[config.mk]
export PLATFORM = asap7
export DESIGN_NAME = vga_out_stage
export DESIGN_NICKNAME = d
export VERILOG_FILES = /design/src/rtl/vga_out_pkg.sv /design/src/rtl/vga_out_dither.sv /design/src/rtl/vga_out_stage.sv
export SDC_FILE = /design/constraint.sdc
export NUM_CORES = 1
export LEC_CHECK = 0
export BUFFER_PORTS_ARGS = -buffer_cell BUFx2_ASAP7_75t_R
export CAP_MARGIN = 0
export CELL_PAD_IN_SITES_DETAIL_PLACEMENT = 1
export CELL_PAD_IN_SITES_GLOBAL_PLACEMENT = 2
export CORE_MARGIN = 1
export CORE_UTILIZATION = 23
export CORNER = TC
export CTS_CLUSTER_SIZE = 10
export DETAILED_ROUTE_END_ITERATION = 10
export GPL_ROUTABILITY_DRIVEN = 0
export PLACE_DENSITY_LB_ADDON = 0.1
export SLEW_MARGIN = 20
export SYNTH_ARGS = -nofsm -noshare
export SYNTH_HDL_FRONTEND = slang
export SYNTH_SLANG_ARGS = --single-unit
[constraint.sdc]
# times in ps, capacitances in fF
create_clock -name clk -period 160 [get_ports clk]
set_input_delay 32 -clock clk [delete_from_list [all_inputs] [get_ports clk]]
set_output_delay 32 -clock clk [all_outputs]
set_load 2 [all_outputs]
[src/rtl/vga_out_pkg.sv]
// vga_out_pkg
// Shared constants for the VGA output stage:
//   BAYER        - 2x2 ordered-dither thresholds, indexed by {y_par, x_par}
//   MODE_COMB    - output path select value for the combinational path
//   MODE_REG     - output path select value for the registered path
//   thresh_shift - left shift that scales a 2-bit threshold up to the
//                  weight of the bits that truncation throws away
package vga_out_pkg;

  localparam logic MODE_COMB = 1'b0;
  localparam logic MODE_REG  = 1'b1;

  // Element 0 is the rightmost entry: {y,x}=00->0, 01->2, 10->3, 11->1
  localparam logic [3:0][1:0] BAYER = {2'd1, 2'd3, 2'd2, 2'd0};

  function automatic int thresh_shift(input int in_bpc, input int out_bpc);
    return in_bpc - out_bpc - 2;
  endfunction

endpackage

[src/rtl/vga_out_dither.sv]
// vga_out_dither
// One colour channel: optional threshold add with saturation, reduction to
// OUT_BPC bits, and forcing to black during blanking.
// Build option: VGA_OUT_DITHER_EN (when undefined the adder is not built and
// t / dither are ignored, leaving plain truncation).
// Ports:
//   c      in  IN_BPC   input channel value
//   t      in  2        Bayer threshold for the current pixel
//   dither in  1        apply the threshold before reduction
//   blank  in  1        force the result to 0
//   q      out OUT_BPC  reduced channel value
module vga_out_dither
  import vga_out_pkg::*;
#(
  parameter int IN_BPC  = 8,
  parameter int OUT_BPC = 2
) (
  input  logic [IN_BPC-1:0]  c,
  input  logic [1:0]         t,
  input  logic               dither,
  input  logic               blank,
  output logic [OUT_BPC-1:0] q
);

  localparam int DROP = IN_BPC - OUT_BPC;

`ifdef VGA_OUT_DITHER_EN
  localparam int SHIFT = thresh_shift(IN_BPC, OUT_BPC);

  logic [IN_BPC:0]      sum;
  logic [OUT_BPC-1:0]   dith_q;
  logic                 unused_low;

  // The sum is one bit wider than the channel so a carry out can be seen
  // and clamped to full scale instead of wrapping back to black.
  always_comb begin
    sum    = {1'b0, c} + ({{(IN_BPC-1){1'b0}}, t} << SHIFT);
    dith_q = sum[IN_BPC] ? '1 : sum[IN_BPC-1 -: OUT_BPC];
  end

  assign unused_low = ^sum[DROP-1:0];

  always_comb begin
    if (blank)       q = '0;
    else if (dither) q = dith_q;
    else             q = c[IN_BPC-1 -: OUT_BPC];
  end
`else
  logic unused_in;

  assign unused_in = ^{c[DROP-1:0], t, dither};
  assign q         = blank ? '0 : c[IN_BPC-1 -: OUT_BPC];
`endif

endmodule

[src/rtl/vga_out_stage.sv]
// vga_out_stage
// VGA output stage between the renderer and the pad wrapper. Reduces colour
// depth (optionally with 2x2 ordered dither), blacks out blanking, and offers
// a PIPE_DEPTH-stage registered path. Path changes are applied only at the
// rising edge of vblank so a visible frame never tears.
// Build option: VGA_OUT_DITHER_EN builds the parity trackers and dither
// adders; without it the output is truncation only and i_dither_en is ignored.
// Ports:
//   clk, reset                  clock, asynchronous active-high reset
//   i_rgb                       packed {R,G,B}, IN_BPC per channel
//   i_hsync_n, i_vsync_n        active-low syncs
//   i_hblank, i_vblank          blanking flags
//   i_reg_mode                  asynchronous path select (1 = registered)
//   i_dither_en                 dither enable, sampled every cycle
//   o_rgb                       packed {R,G,B}, OUT_BPC per channel
//   o_hsync_n ... o_vblank      syncs and blanks aligned with o_rgb
//   o_mode                      path mode currently applied
module vga_out_stage
  import vga_out_pkg::*;
#(
  parameter int IN_BPC     = 8,
  parameter int OUT_BPC    = 2,
  parameter int PIPE_DEPTH = 1
) (
  input  logic                 clk,
  input  logic                 reset,
  input  logic [3*IN_BPC-1:0]  i_rgb,
  input  logic                 i_hsync_n,
  input  logic                 i_vsync_n,
  input  logic                 i_hblank,
  input  logic                 i_vblank,
  input  logic                 i_reg_mode,
  input  logic                 i_dither_en,
  output logic [3*OUT_BPC-1:0] o_rgb,
  output logic                 o_hsync_n,
  output logic                 o_vsync_n,
  output logic                 o_hblank,
  output logic                 o_vblank,
  output logic                 o_mode
);

  localparam int RGB_W = 3 * OUT_BPC;

  logic                  mode_meta;
  logic                  mode_sync;
  logic                  vb_q;
  logic [1:0]            thresh;
  logic                  dither;
  logic                  blank;
  logic [RGB_W-1:0]      comb_rgb;
  logic [RGB_W-1:0]      pipe_rgb [PIPE_DEPTH];
  logic [PIPE_DEPTH-1:0] pipe_hs;
  logic [PIPE_DEPTH-1:0] pipe_vs;
  logic [PIPE_DEPTH-1:0] pipe_hb;
  logic [PIPE_DEPTH-1:0] pipe_vb;

  // Two-flop synchroniser for the mode pin; the synchronised value is only
  // committed on the first cycle of vblank, when the colour is already black.
  always_ff @(posedge clk or posedge reset) begin
    if (reset) begin
      mode_meta <= 1'b0;
      mode_sync <= 1'b0;
      vb_q      <= 1'b1;
      o_mode    <= MODE_COMB;
    end else begin
      mode_meta <= i_reg_mode;
      mode_sync <= mode_meta;
      vb_q      <= i_vblank;
      if (i_vblank && !vb_q)
        o_mode <= mode_sync;
    end
  end

`ifdef VGA_OUT_DITHER_EN
  logic x_par;
  logic y_par;
  logic hb_q;

  // Pixel parity restarts in every hblank; line parity restarts in vblank and
  // advances at the start of each hblank. vblank takes priority when both
  // happen together, so the first line of a frame is always line parity 0.
  always_ff @(posedge clk or posedge reset) begin
    if (reset) begin
      x_par <= 1'b0;
      y_par <= 1'b0;
      hb_q  <= 1'b1;
    end else begin
      hb_q  <= i_hblank;
      x_par <= i_hblank ? 1'b0 : ~x_par;
      if (i_vblank)
        y_par <= 1'b0;
      else if (i_hblank && !hb_q)
        y_par <= ~y_par;
    end
  end

  assign thresh = BAYER[{y_par, x_par}];
  assign dither = i_dither_en;
`else
  logic unused_dither_en;

  assign unused_dither_en = i_dither_en;
  assign thresh           = 2'd0;
  assign dither           = 1'b0;
`endif

  assign blank = i_hblank | i_vblank;

  for (genvar ch = 0; ch < 3; ch++) begin : g_chan
    vga_out_dither #(
      .IN_BPC (IN_BPC),
      .OUT_BPC(OUT_BPC)
    ) u_chan (
      .c     (i_rgb[ch*IN_BPC +: IN_BPC]),
      .t     (thresh),
      .dither(dither),
      .blank (blank),
      .q     (comb_rgb[ch*OUT_BPC +: OUT_BPC])
    );
  end

  // Colour, syncs and blanks share the same delay line so they can never be
  // skewed against each other; it runs continuously so switching into the
  // registered path needs no warm-up.
  always_ff @(posedge clk or posedge reset) begin
    if (reset) begin
      for (int i = 0; i < PIPE_DEPTH; i++) pipe_rgb[i] <= '0;
      pipe_hs <= '1;
      pipe_vs <= '1;
      pipe_hb <= '1;
      pipe_vb <= '1;
    end else begin
      pipe_rgb[0] <= comb_rgb;
      pipe_hs[0]  <= i_hsync_n;
      pipe_vs[0]  <= i_vsync_n;
      pipe_hb[0]  <= i_hblank;
      pipe_vb[0]  <= i_vblank;
      for (int i = 1; i < PIPE_DEPTH; i++) begin
        pipe_rgb[i] <= pipe_rgb[i-1];
        pipe_hs[i]  <= pipe_hs[i-1];
        pipe_vs[i]  <= pipe_vs[i-1];
        pipe_hb[i]  <= pipe_hb[i-1];
        pipe_vb[i]  <= pipe_vb[i-1];
      end
    end
  end

  always_comb begin
    if (o_mode == MODE_REG) begin
      o_rgb     = pipe_rgb[PIPE_DEPTH-1];
      o_hsync_n = pipe_hs[PIPE_DEPTH-1];
      o_vsync_n = pipe_vs[PIPE_DEPTH-1];
      o_hblank  = pipe_hb[PIPE_DEPTH-1];
      o_vblank  = pipe_vb[PIPE_DEPTH-1];
    end else begin
      o_rgb     = comb_rgb;
      o_hsync_n = i_hsync_n;
      o_vsync_n = i_vsync_n;
      o_hblank  = i_hblank;
      o_vblank  = i_vblank;
    end
  end

endmodule
Word level (Yosys, flattened, before mapping)
Index checks and enable logic that the tools add are counted. Widths: inputs -> output; s select.

Muxes and demuxes: 8. Bitwise gates (word level): 1. Reductions and logical operators: 2.

Operator list (number): $mux 2 (3); $mux 6 (1); $mux 1 (4); $logic_and 1x1->1 (1); $logic_not 1->1 (1); $or 1x1->1 (1).

Register bits: 13. Output and inout bits: 11. Bits of input ports: 32. Logic and storage cells: 19.

Logic depth before layout (Yosys ltp)
Gate-level depths: netlist of the first run.

Word-level depth: 3. Mapped depth: 3. Gate-level depth less buffers: 3.

Cells and area by module
Synthesis of the first run repeated with hierarchy kept, for this count alone.

Cell total of the unflattened synthesis: 53. Area, all modules: 8.792 um2.

By module, submodules not included: vga_out_stage (instances 1, cells each 44, area an instance 7.742 um2, sequential area each 4.928 um2); vga_out_dither (instances 3, cells each 3, area an instance 0.350 um2, sequential area each 0.000 um2).

Least setup slack after synthesis of the first run
No wires, ideal clock.

Path type: register to output. From: reg o_mode. To: out o_rgb[0]. Data required time: 128.0 ps. Path slack: -13.9 ps. Path buffers: 2. Arrival: 141.9 ps. Stages on the path, launching flop included: 4. Cells stage by stage: DFFASRHQNx1 > BUFx6f > BUFx4f > AO21x2.

Longest elaborated chain between the ends: 1.

Ends and longest elaborated chain: start, declared (RTL line vga_out_stage.sv:39) `output logic o_mode`; start signal, assigned (RTL line vga_out_stage.sv:70) `o_mode <= mode_sync;`; $mux 6 (RTL line vga_out_stage.sv:149) `if (o_mode == MODE_REG) begin`; end, declared (RTL line vga_out_stage.sv:34) `output logic [3*OUT_BPC-1:0] o_rgb,`.

No other way between the ends.

Final worst setup path of the first run
From: reg o_mode. To: out o_rgb[4].

Same word-level chain as after synthesis.

==> impl_metrics.sql, run 1 <==
INSERT INTO impl_metrics (metric_group, metric, value, unit) VALUES
('run_status', 'status', 'finished, violations left', ''),
('run_status', 'violations', 'setup timing', ''),
('timing', 'worst_rel_slew_slack', '0.6896', ''),
('clock_network', 'cts_tree', 'done', ''),
('clock_network', 'worst_skew_pair.late_latency', '42', 'ps'),
('drt', 'via_count', '596', ''),
('drt', 'drt_iter0_markers', '4', ''),
('final_layout', 'flow.area_growth_from_synthesis', '59.83', '%'),
('timing', 'final.period_utilization', '1.496', ''),
('pwr', 'combinational_power_share', '0.298', ''),
('timing', 'setup_ws', '-79.34', 'ps'),
('clock_network', 'clock_sink_count', '13', ''),
('final_layout', 'layout.nets', '131', ''),
('pwr', 'net-switching-power', '0.06516', 'mW'),
('pwr', 'powerDensity', '16180', 'nW/µm²'),
('drt', 'm2Wirelength', '62', 'µm'),
('global_routing', 'grt_use_total', '0.03418', ''),
('pwr', 'internal-power', '0.1553', 'mW'),
('timing', 'maxClockFrequency', '4178', 'MHz'),
('critical_path', 'critPathLaunchType', 'register', ''),
('drt', 'm3_length', '73', 'µm'),
('drt', 'wl_final', '160', 'µm'),
('clock_network', 'ctsHtreeMaxLevel', '1', ''),
('drt', 'highest-signal-layer', 'M5', ''),
('global_routing', 'globalRouteOverflowTotal', '0', ''),
('drt', 'drt-pass1-iter-count', '2', ''),
('final_layout', 'final_common_cell', 'BUFx2', ''),
('timing', 'hold_slack', '3.625', 'ps'),
('critical_path', 'cp.required', '128', 'ps'),
('synth', 'synthCells', '49', ''),
('timing', 'setup_viols_final', '11', ''),
('timing', 'post-route-min-period', '239.3', 'ps'),
('timing', 'totalNegativeSetupSlack', '-825.0', 'ps'),
('global_routing', 'grt_pass1_wl', '278', 'µm'),
('placed_design', 'placement.setup.worst_slack', '-32.57', 'ps'),
('clock_network', 'clock_path_buffers', '2', ''),
('critical_path', 'crit_path_end_kind', 'output pin', ''),
('floorplanning', 'die_w', '8.089', 'µm'),
('pwr', 'pwr-share-clk', '0.353', ''),
('critical_path', 'critical_path_arrival', '207', 'ps'),
('pwr', 'switching_share', '0.2955', ''),
('pwr', 'leakagePower', '10.15', 'nW'),
('synth', 'postSynthAreaPerCell', '0.1741', 'µm²'),
('critical_path', 'startpoint_to_endpoint_class_of_the_critical_path', 'reg -> out', ''),
('global_routing', 'largest_net_degree_at_the_start_of_global_routing', '11', ''),
('floorplanning', 'rows', '22', ''),
('global_routing', 'grt_pass1_vias', '650', ''),
('clock_network', 'clk_transition_reported_paths', '26', 'ps'),
('final_layout', 'n_antenna_cell', '0', ''),
('floorplanning', 'design.die.area', '65.43', 'µm²'),
('timing', 'finalMaxSlewViolations', '0', ''),
('floorplanning', 'io-pin-count', '43', ''),
('drt', 'viasPerCell', '4.197', ''),
('drt', 'drc_errors', '0', ''),
('drt', 'drtAntennaViolNets', '0', ''),
('placed_design', 'portBuffers', '23', ''),
('synth', 'synth_sequential_area_ratio', '0.5778', ''),
('hold_path', 'min_path_type', 'in -> reg', ''),
('placed_design', 'detailed_place_hpwl', '125.5', 'µm'),
('floorplanning', 'starting_density_of_the_core', '0.2374', ''),
('final_layout', 'fraction_of_final_layout_cells_with_drive_strength_greater_than_1', '0.5510', ''),
('synth', 'ys_ff_latch', '13', ''),
('floorplanning', 'design.core.area', '35.93', 'µm²'),
('pwr', 'totalPowerFinal', '0.2205', 'mW'),
('drt', 'm4_wirelength', '13', 'µm'),
('run', 'number_of_maximum_capacitance_constraint_violations', '0', ''),
('timing', 'hold_violations', '0', ''),
('pwr', 'max-vdd-ir-drop', '4.035', 'mV'),
('synth', 'synth.distinct_cells', '14', ''),
('timing', 'grt_setup_unrepaired', 'true', ''),
('critical_path', 'worst-path-max-fanout', '9', ''),
('final_layout', 'top_library_cells_by_usage_in_the_layout_fill_and_taps_aside', 'BUFx2, DFFASRHQNx1, TIEHIx1', ''),
('placed_design', 'dp.cells', '132', ''),
('clock_network', 'clk_root_buffer_cell', 'BUFx2', ''),
('synth', 'yosysWarnings', '1', ''),
('timing', 'skew', '0.1439', 'ps'),
('floorplanning', 'die_h', '8.089', 'µm'),
('pwr', 'seqPwrFrac', '0.349', ''),
('timing', 'tightestPinTransition', '99.32', 'ps'),
('final_layout', 'fin_cells', '142', ''),
('clock_network', 'cts_made_buffers', '3', ''),
('drt', 'wl_per_cell', '1.127', 'µm'),
('synth', 'synthesis.area', '8.529', 'µm²');
area by class of cell:
type,instances,area [µm²]
clock buffers,4,0.4228
repair buffers,35,3.106
fillers,237,22.29
inverters,3,0.1604
flip-flops and latches,13,4.928
multi-input cells,30,3.164
tie cells,13,0.5686
well taps,44,1.283
power groups by stage:
stage | logic (mW) | clock network [mW] | registers [mW]
6_report | 0.0657 | 0.0778 | 0.0770
5_1_grt | 0.0693 | 0.0821 | 0.0772
4_1_cts | 0.0629 | 0.0797 | 0.0770
3_5_place_dp | 0.0537 | 0 | 0.0787
3_3_place_gp | 0.0533 | 0 | 0.0787
2_1_floorplan | 0.0378 | 0 | 0.0786
critical path, stage by stage (launching register included):
cell and delay [ps]:
DFFASRHQNx1 74, BUFx6f 29, NOR2x1 14, AO21x2 25, BUFx2 21
logic make-up after synthesis:
group	Yosys count	share of synthesized area
AO/OA/AOI/OAI	11	0.1282
buffers and inverters	5	0.04615
flip-flops	13	0.5778
other	1	0.005128
AND/OR/NAND/NOR	19	0.2427
what timing repair did:
item                                    4_1_cts  5_1_grt
endpoints found under the setup margin       11       11
setup buffers                                 2        1
gates resized for setup                      10        4
pin swaps                                     3        0
hold buffers                                  3        0
endpoints found under the hold margin         3        0
final timing paths:
check                      slack (ps)     endpoint  cells after the start       start
max in group asynchronous          87  pipe_rgb[3]                      3       reset
max                               -79     o_rgb[4]                      4      o_mode
min                                 4    mode_meta                      2  i_reg_mode
min reg2reg                        46    mode_sync                      1   mode_meta
max reg2reg                         8       o_mode                      3      o_mode
min in group asynchronous           6    mode_meta                      2       reset
metal layers:
metal,track usage,up-vias
M7,0,-
M3,0.06371,28
M2,0.06583,315
M6,0,0
M4,0.01748,16
M5,0.02228,0
M1,-,237
registers in the layout, summed over array words and instances (netlist names):
| name | cells |
|---|---|
| pipe_hb | 1 |
| pipe_vs | 1 |
| pipe_vb | 1 |
| pipe_rgb | 6 |
| mode_meta | 1 |
| mode_sync | 1 |
| pipe_hs | 1 |
| o_mode | 1 |
through the flow:
stage / util / area [µm²]
after floorplan: - / 9.200
after global placement: 0.3417 / 12.28
after detailed placement: 0.3417 / 12.28
after CTS: 0.3718 / 13.36
after global routing: 0.3795 / 13.63
final: 0.3795 / 13.63
cells in the mapped netlist:
library cell  instances  area (µm²)
AND2x4                6      0.8748
AND3x1                1     0.08748
AO21x1                3      0.2624
AO21x2                6      0.6124
AOI21x1               1      0.1166
BUFx4f                1      0.1166
BUFx6f                1      0.1458
DFFASRHQNx1          13       4.928
INVx1                 3      0.1312
NAND2x1               2      0.1750
NOR2x1                9      0.7873
NOR2x2                1      0.1458
OA21x2                1      0.1021
TIEHIx1               1     0.04374
Note: power is estimated with default switching activity, not from simulation.
==> run 2: changes to the inputs <==
Settings changed: CORE_UTILIZATION 23 to 25.
Clock period 160 ps to 260 ps, I/O delays scaled along.
==> impl_metrics.sql, run 2 (synthesis results as in run 1) <==
INSERT INTO impl_metrics (metric_group, metric, value, unit) VALUES
('global_routing', 'largest_net_degree_at_the_start_of_global_routing', '14', ''),
('drt', 'drt_iter0_markers', '25', ''),
('critical_path', 'critPathLaunchType', 'register', ''),
('critical_path', 'timing.reg2reg.worst_path_depth', '2', ''),
('drt', 'wl_final', '151', 'µm'),
('clock_network', 'ctsHtreeMaxLevel', '1', ''),
('timing', 'grt_setup_unrepaired', 'true', ''),
('critical_path', 'rrSetupSlack', '130', 'ps'),
('final_layout', 'fraction_of_final_layout_cells_with_drive_strength_greater_than_1', '0.5000', ''),
('hold_path', 'min_path_type', 'in -> reg', ''),
('pwr', 'max-vdd-ir-drop', '2.698', 'mV'),
('clock_network', 'worst_skew_pair.late_latency', '41', 'ps'),
('timing', 'maxClockFrequency', '3921', 'MHz'),
('hold_path', 'hold_path_end', 'mode_meta', ''),
('global_routing', 'globalRouteOverflowTotal', '0', ''),
('timing', 'hold_violations', '0', ''),
('pwr', 'pwr-share-clk', '0.301', ''),
('floorplanning', 'design.die.area', '61.47', 'µm²'),
('placed_design', 'placement.setup.worst_slack', '32.92', 'ps'),
('global_routing', 'grt_use_total', '0.03508', ''),
('final_layout', 'largest_register_ffs', '6', ''),
('timing', 'skew', '0.2372', 'ps'),
('critical_path', 'critical_path_arrival', '203', 'ps'),
('placed_design', 'detailed_place_hpwl', '118.9', 'µm'),
('final_layout', 'n_antenna_cell', '0', ''),
('clock_network', 'clk_root_buffer_cell', 'BUFx2', ''),
('floorplanning', 'design.core.area', '32.76', 'µm²'),
('timing', 'setup_viols_final', '0', ''),
('critical_path', 'crit_path_end_kind', 'output pin', ''),
('final_layout', 'regMostFlops', 'pipe_rgb', ''),
('placed_design', 'portBuffers', '23', ''),
('timing', 'totalNegativeSetupSlack', '0', 'ps'),
('critical_path', 'worst-path-max-fanout', '9', ''),
('placed_design', 'dpl-instance-area', '11.87', 'µm²'),
('pwr', 'leakagePower', '8.189', 'nW'),
('critical_path', 'cp.required', '208', 'ps'),
('pwr', 'internal-power', '0.07687', 'mW'),
('timing', 'final.period_utilization', '0.9808', ''),
('floorplanning', 'io-pin-count', '43', ''),
('final_layout', 'top_library_cells_by_usage_in_the_layout_fill_and_taps_aside', 'BUFx2, DFFASRHQNx1, TIEHIx1', ''),
('timing', 'finalMaxSlewViolations', '0', ''),
('floorplanning', 'rows', '21', ''),
('timing', 'post-route-min-period', '255.0', 'ps'),
('final_layout', 'finalInstanceArea', '12.29', 'µm²'),
('clock_network', 'cts_made_buffers', '3', ''),
('timing', 'hold_slack', '8.472', 'ps'),
('critical_path', 'worstReg2RegStart', 'o_mode', ''),
('floorplanning', 'die_w', '7.840', 'µm'),
('timing', 'setup_ws', '4.984', 'ps'),
('clock_network', 'clock_sink_count', '13', ''),
('clock_network', 'clock_path_buffers', '2', ''),
('floorplanning', 'die_h', '7.840', 'µm'),
('final_layout', 'layout.nets', '121', ''),
('final_layout', 'flow.area_growth_from_synthesis', '44.11', '%'),
('critical_path', 'r2r_end', 'o_mode', ''),
('clock_network', 'cts_tree', 'done', ''),
('drt', 'drtAntennaViolNets', '0', ''),
('pwr', 'powerDensity', '9287', 'nW/µm²'),
('pwr', 'totalPowerFinal', '0.1141', 'mW'),
('final_layout', 'final_common_cell', 'BUFx2', ''),
('pwr', 'combinational_power_share', '0.285', ''),
('drt', 'wl_per_cell', '1.162', 'µm'),
('drt', 'via_count', '565', ''),
('timing', 'worst_rel_slew_slack', '0.6182', ''),
('critical_path', 'startpoint_to_endpoint_class_of_the_critical_path', 'reg -> out', ''),
('pwr', 'seqPwrFrac', '0.415', ''),
('hold_path', 'hp-start', 'i_reg_mode', ''),
('run', 'number_of_maximum_capacitance_constraint_violations', '0', ''),
('run_status', 'status', 'complete, no violations', ''),
('global_routing', 'grt_pass1_wl', '259', 'µm'),
('timing', 'tightestPinTransition', '122.2', 'ps'),
('drt', 'drc_errors', '0', ''),
('global_routing', 'grt_pass1_vias', '624', ''),
('hold_path', 'min_delay_path_depth', '1', ''),
('drt', 'viasPerCell', '4.346', ''),
('drt', 'drt-pass1-iter-count', '2', ''),
('clock_network', 'clk_transition_reported_paths', '24', 'ps'),
('pwr', 'net-switching-power', '0.03726', 'mW'),
('floorplanning', 'starting_density_of_the_core', '0.2603', ''),
('pwr', 'switching_share', '0.3264', '');
[run 2: power groups by stage]
stage          clock network (mW)  registers [mW]  logic (mW)
2_1_floorplan                   0          0.0483      0.0214
3_3_place_gp                    0          0.0483      0.0315
3_5_place_dp                    0          0.0483      0.0316
4_1_cts                    0.0355          0.0472      0.0325
5_1_grt                    0.0374          0.0474      0.0346
6_report                   0.0343          0.0473      0.0325
[run 2: worst max path at each step]
stage              from  endpoint  depth (start not counted)
3_3_place_gp   i_vblank  o_rgb[2]                          5
6_report         o_mode  o_rgb[0]                          4
3_5_place_dp   i_vblank  o_rgb[2]                          5
2_1_floorplan    o_mode  o_rgb[0]                          3
5_1_grt          o_mode  o_rgb[0]                          4
4_1_cts          o_mode  o_rgb[0]                          4
[run 2: final cells by class]
| class | count | area, µm² |
|---|---|---|
| Sequential cell | 13 | 4.928 |
| Inverter | 3 | 0.1604 |
| Tap cell | 42 | 1.225 |
| Clock buffer | 4 | 0.2916 |
| Timing Repair Buffer | 25 | 1.954 |
| Tie cell | 13 | 0.5686 |
| Fill cell | 210 | 20.47 |
| Multi-Input combinational cell | 30 | 3.164 |
[run 2: metal layers]
layer | up-vias | part of all wire | GRT usage | wire [µm]
M1 | 217 | - | - | -
M2 | 298 | 0.37 | 0.06591 | 56
M3 | 35 | 0.43 | 0.06170 | 65
M4 | 15 | 0.12 | 0.02431 | 18
M5 | 0 | 0.066 | 0.02450 | 10
M6 | 0 | 0 | 0 | 0
M7 | - | 0 | 0 | 0
[run 2: through the flow]
| stage | util | cells |
|---|---|---|
| CTS | 0.3734 | 130 |
| detailed placement | 0.3623 | 126 |
| global placement | 0.3623 | 126 |
| floorplan | - | 61 |
| global route | 0.3752 | 130 |
| finish | 0.3752 | 130 |
[run 2: timing repair]
action / 4_1_cts / 5_1_grt
hold buffers: 0 / 0
endpoints found under the hold margin: 0 / 0
resized for setup: 3 / 3
setup endpoints to repair: 1 / 5
setup buffers: 0 / 0
[run 2: critical path, stage by stage, from the launching register on]
cell         delay [ps]
DFFASRHQNx1          68
BUFx4f               31
NOR2x1               15
AO21x2               26
BUFx2                21
==> run 3: changes to the inputs <==
==> constraint.sdc (replaced) <==
# times in ps, capacitances in fF
create_clock -name clk -period 260 [get_ports clk]
set_input_delay 13 -clock clk [delete_from_list [all_inputs] [get_ports clk]]
set_output_delay 13 -clock clk [all_outputs]
set_load 2 [all_outputs]
==> impl_metrics.sql, run 3 (synthesis results as in run 1) <==
INSERT INTO impl_metrics (metric_group, metric, value, unit) VALUES
('run_status', 'status', 'complete, no violations', ''),
('drt', 'wl_per_cell', '1.068', 'µm'),
('final_layout', 'fraction_of_final_layout_cells_with_drive_strength_greater_than_1', '0.5714', ''),
('pwr', 'leakagePower', '9.112', 'nW'),
('critical_path', 'critical_path_arrival', '215', 'ps'),
('floorplanning', 'rows', '21', ''),
('timing', 'finalMaxSlewViolations', '0', ''),
('final_layout', 'final_common_cell', 'BUFx2', ''),
('timing', 'maxClockFrequency', '4384', 'MHz'),
('floorplanning', 'design.core.area', '32.76', 'µm²'),
('final_layout', 'multi_input_area', '3.164', 'µm²'),
('critical_path', 'critPathLaunchType', 'register', ''),
('placed_design', 'detailed_place_hpwl', '118.9', 'µm'),
('timing', 'final.period_utilization', '0.8773', ''),
('timing', 'totalNegativeSetupSlack', '0', 'ps'),
('clock_network', 'clock_sink_count', '13', ''),
('hold_path', 'min_path_type', 'in -> reg', ''),
('final_layout', 'fin_cells', '147', ''),
('drt', 'drtAntennaViolNets', '0', ''),
('final_layout', 'top_library_cells_by_usage_in_the_layout_fill_and_taps_aside', 'BUFx2, DFFASRHQNx1, TIEHIx1', ''),
('final_layout', 'finalInstanceArea', '13.40', 'µm²'),
('hold_path', 'min_delay_path_depth', '3', ''),
('critical_path', 'rrSetupSlack', '132', 'ps'),
('timing', 'worst_rel_slew_slack', '0.6219', ''),
('clock_network', 'cts_tree', 'done', ''),
('pwr', 'max-vdd-ir-drop', '2.729', 'mV'),
('global_routing', 'largest_net_degree_at_the_start_of_global_routing', '14', ''),
('timing', 'post-route-min-period', '228.1', 'ps'),
('placed_design', 'dpl-instance-area', '11.87', 'µm²'),
('critical_path', 'r2r_end', 'o_mode', ''),
('critical_path', 'cp.required', '247', 'ps'),
('floorplanning', 'die_w', '7.840', 'µm'),
('timing', 'grt_setup_unrepaired', 'false', ''),
('timing', 'skew', '0.1042', 'ps'),
('global_routing', 'grt_pass1_wl', '277', 'µm'),
('final_layout', 'layout.area.seq', '4.928', 'µm²'),
('floorplanning', 'design.die.area', '61.47', 'µm²'),
('timing', 'tightestPinTransition', '121.0', 'ps'),
('critical_path', 'startpoint_to_endpoint_class_of_the_critical_path', 'reg -> out', ''),
('pwr', 'pwr-share-clk', '0.295', ''),
('clock_network', 'cts_made_buffers', '3', ''),
('hold_path', 'hp-start', 'i_reg_mode', ''),
('run', 'number_of_maximum_capacitance_constraint_violations', '0', ''),
('clock_network', 'clock_path_buffers', '2', ''),
('final_layout', 'flow.area_growth_from_synthesis', '57.10', '%'),
('final_layout', 'largest_register_ffs', '6', ''),
('pwr', 'internal-power', '0.07895', 'mW'),
('pwr', 'combinational_power_share', '0.302', ''),
('critical_path', 'timing.critical_path.to', 'o_hblank', ''),
('final_layout', 'regMostFlops', 'pipe_rgb', ''),
('floorplanning', 'starting_density_of_the_core', '0.2603', ''),
('pwr', 'net-switching-power', '0.03794', 'mW'),
('drt', 'via_count', '639', ''),
('final_layout', 'nFillCells', '227', ''),
('critical_path', 'timing.reg2reg.worst_path_depth', '2', ''),
('global_routing', 'globalRouteOverflowTotal', '0', ''),
('drt', 'drc_errors', '0', ''),
('drt', 'drt-pass1-iter-count', '2', ''),
('placed_design', 'dp.cells', '126', ''),
('drt', 'wl_final', '157', 'µm'),
('timing', 'setup_viols_final', '0', ''),
('pwr', 'switching_share', '0.3246', ''),
('placed_design', 'portBuffers', '23', ''),
('clock_network', 'worst_skew_pair.late_latency', '41', 'ps'),
('clock_network', 'postCtsSetupRepairBufs', '0', ''),
('final_layout', 'n_antenna_cell', '0', ''),
('global_routing', 'grt_pass1_vias', '677', ''),
('floorplanning', 'die_h', '7.840', 'µm'),
('timing', 'setup_ws', '31.89', 'ps'),
('drt', 'drt_iter0_markers', '34', ''),
('critical_path', 'worst_setup_path_startpoint', 'o_mode', ''),
('placed_design', 'placement.setup.worst_slack', '78.94', 'ps'),
('clock_network', 'clk_transition_reported_paths', '24', 'ps'),
('critical_path', 'crit_path_end_kind', 'output pin', ''),
('global_routing', 'grt_use_total', '0.03714', ''),
('critical_path', 'worst-path-max-fanout', '11', ''),
('clock_network', 'clk_root_buffer_cell', 'BUFx2', ''),
('drt', 'viasPerCell', '4.347', ''),
('critical_path', 'worstReg2RegStart', 'pipe_vb', ''),
('pwr', 'seqPwrFrac', '0.403', ''),
('pwr', 'powerDensity', '8724', 'nW/µm²'),
('final_layout', 'layout.nets', '138', ''),
('floorplanning', 'io-pin-count', '43', ''),
('timing', 'hold_violations', '0', ''),
('clock_network', 'ctsHtreeMaxLevel', '1', '');
[run 3: changes by cell type in the layout (fill, tap and decap cells not counted)]
cell | previous run | this run
BUFx6f | 1 | 0
INVx1 | 2 | 3
BUFx2 | 26 | 44
BUFx3 | 1 | 2
BUFx4f | 1 | 0
INVx3 | 1 | 0
[run 3: worst min path at each step]
stage / endpoint
after global placement: mode_meta
after floorplan: mode_meta
after global routing: mode_meta
final: mode_meta
after CTS: mode_meta
after detailed placement: mode_meta
[run 3: per-stage QoR]
| stage | utilization | hold WS [ps] | power [mW] |
|---|---|---|---|
| 6_report | 0.4090 | 3.440 | 0.1169 |
| 3_5_place_dp | 0.3623 | 18.53 | 0.07995 |
| 2_1_floorplan | - | 2.624 | 0.06971 |
| 3_3_place_gp | 0.3623 | 18.42 | 0.07984 |
| 4_1_cts | 0.4090 | 2.053 | 0.1185 |
| 5_1_grt | 0.4090 | 0.3953 | 0.1220 |
[run 3: power by group through the flow]
| stage | Combinational (mW) | Sequential [mW] | Clock, mW |
|---|---|---|---|
| 6_report | 0.0353 | 0.0471 | 0.0345 |
| 3_5_place_dp | 0.0316 | 0.0483 | 0 |
| 2_1_floorplan | 0.0214 | 0.0483 | 0 |
| 3_3_place_gp | 0.0315 | 0.0483 | 0 |
| 4_1_cts | 0.0359 | 0.0471 | 0.0355 |
| 5_1_grt | 0.0375 | 0.0472 | 0.0373 |
[run 3: area by class of cell]
type                            instances  share of cell area
Tap cell                               42             0.09140
Clock buffer                            4             0.02176
Tie cell                               13             0.04244
Sequential cell                        13              0.3678
Inverter                                3            0.009793
Timing Repair Buffer                   42              0.2307
Multi-Input combinational cell         30              0.2361
[run 3: worst max-delay path, cell delays in order, from the launching register on]
cell and delay [ps]:
DFFASRHQNx1 62, BUFx3 33, INVx1 20, NAND2x1 16
OA21x2 22, BUFx2 20
[run 3: routing by layer]
layer  part of all wire  wire (µm)  global-route usage
M7                    0          0                   0
M6                    0          0                   0
M5                0.064         10             0.02450
M4                 0.11         17             0.02361
M3                 0.45         71             0.06862
M2                 0.36         57             0.06907
[run 3: repair_timing]
item,in CTS,in global routing
hold endpoints to repair,21,0
hold buffers,17,0
gates resized for setup,0,0
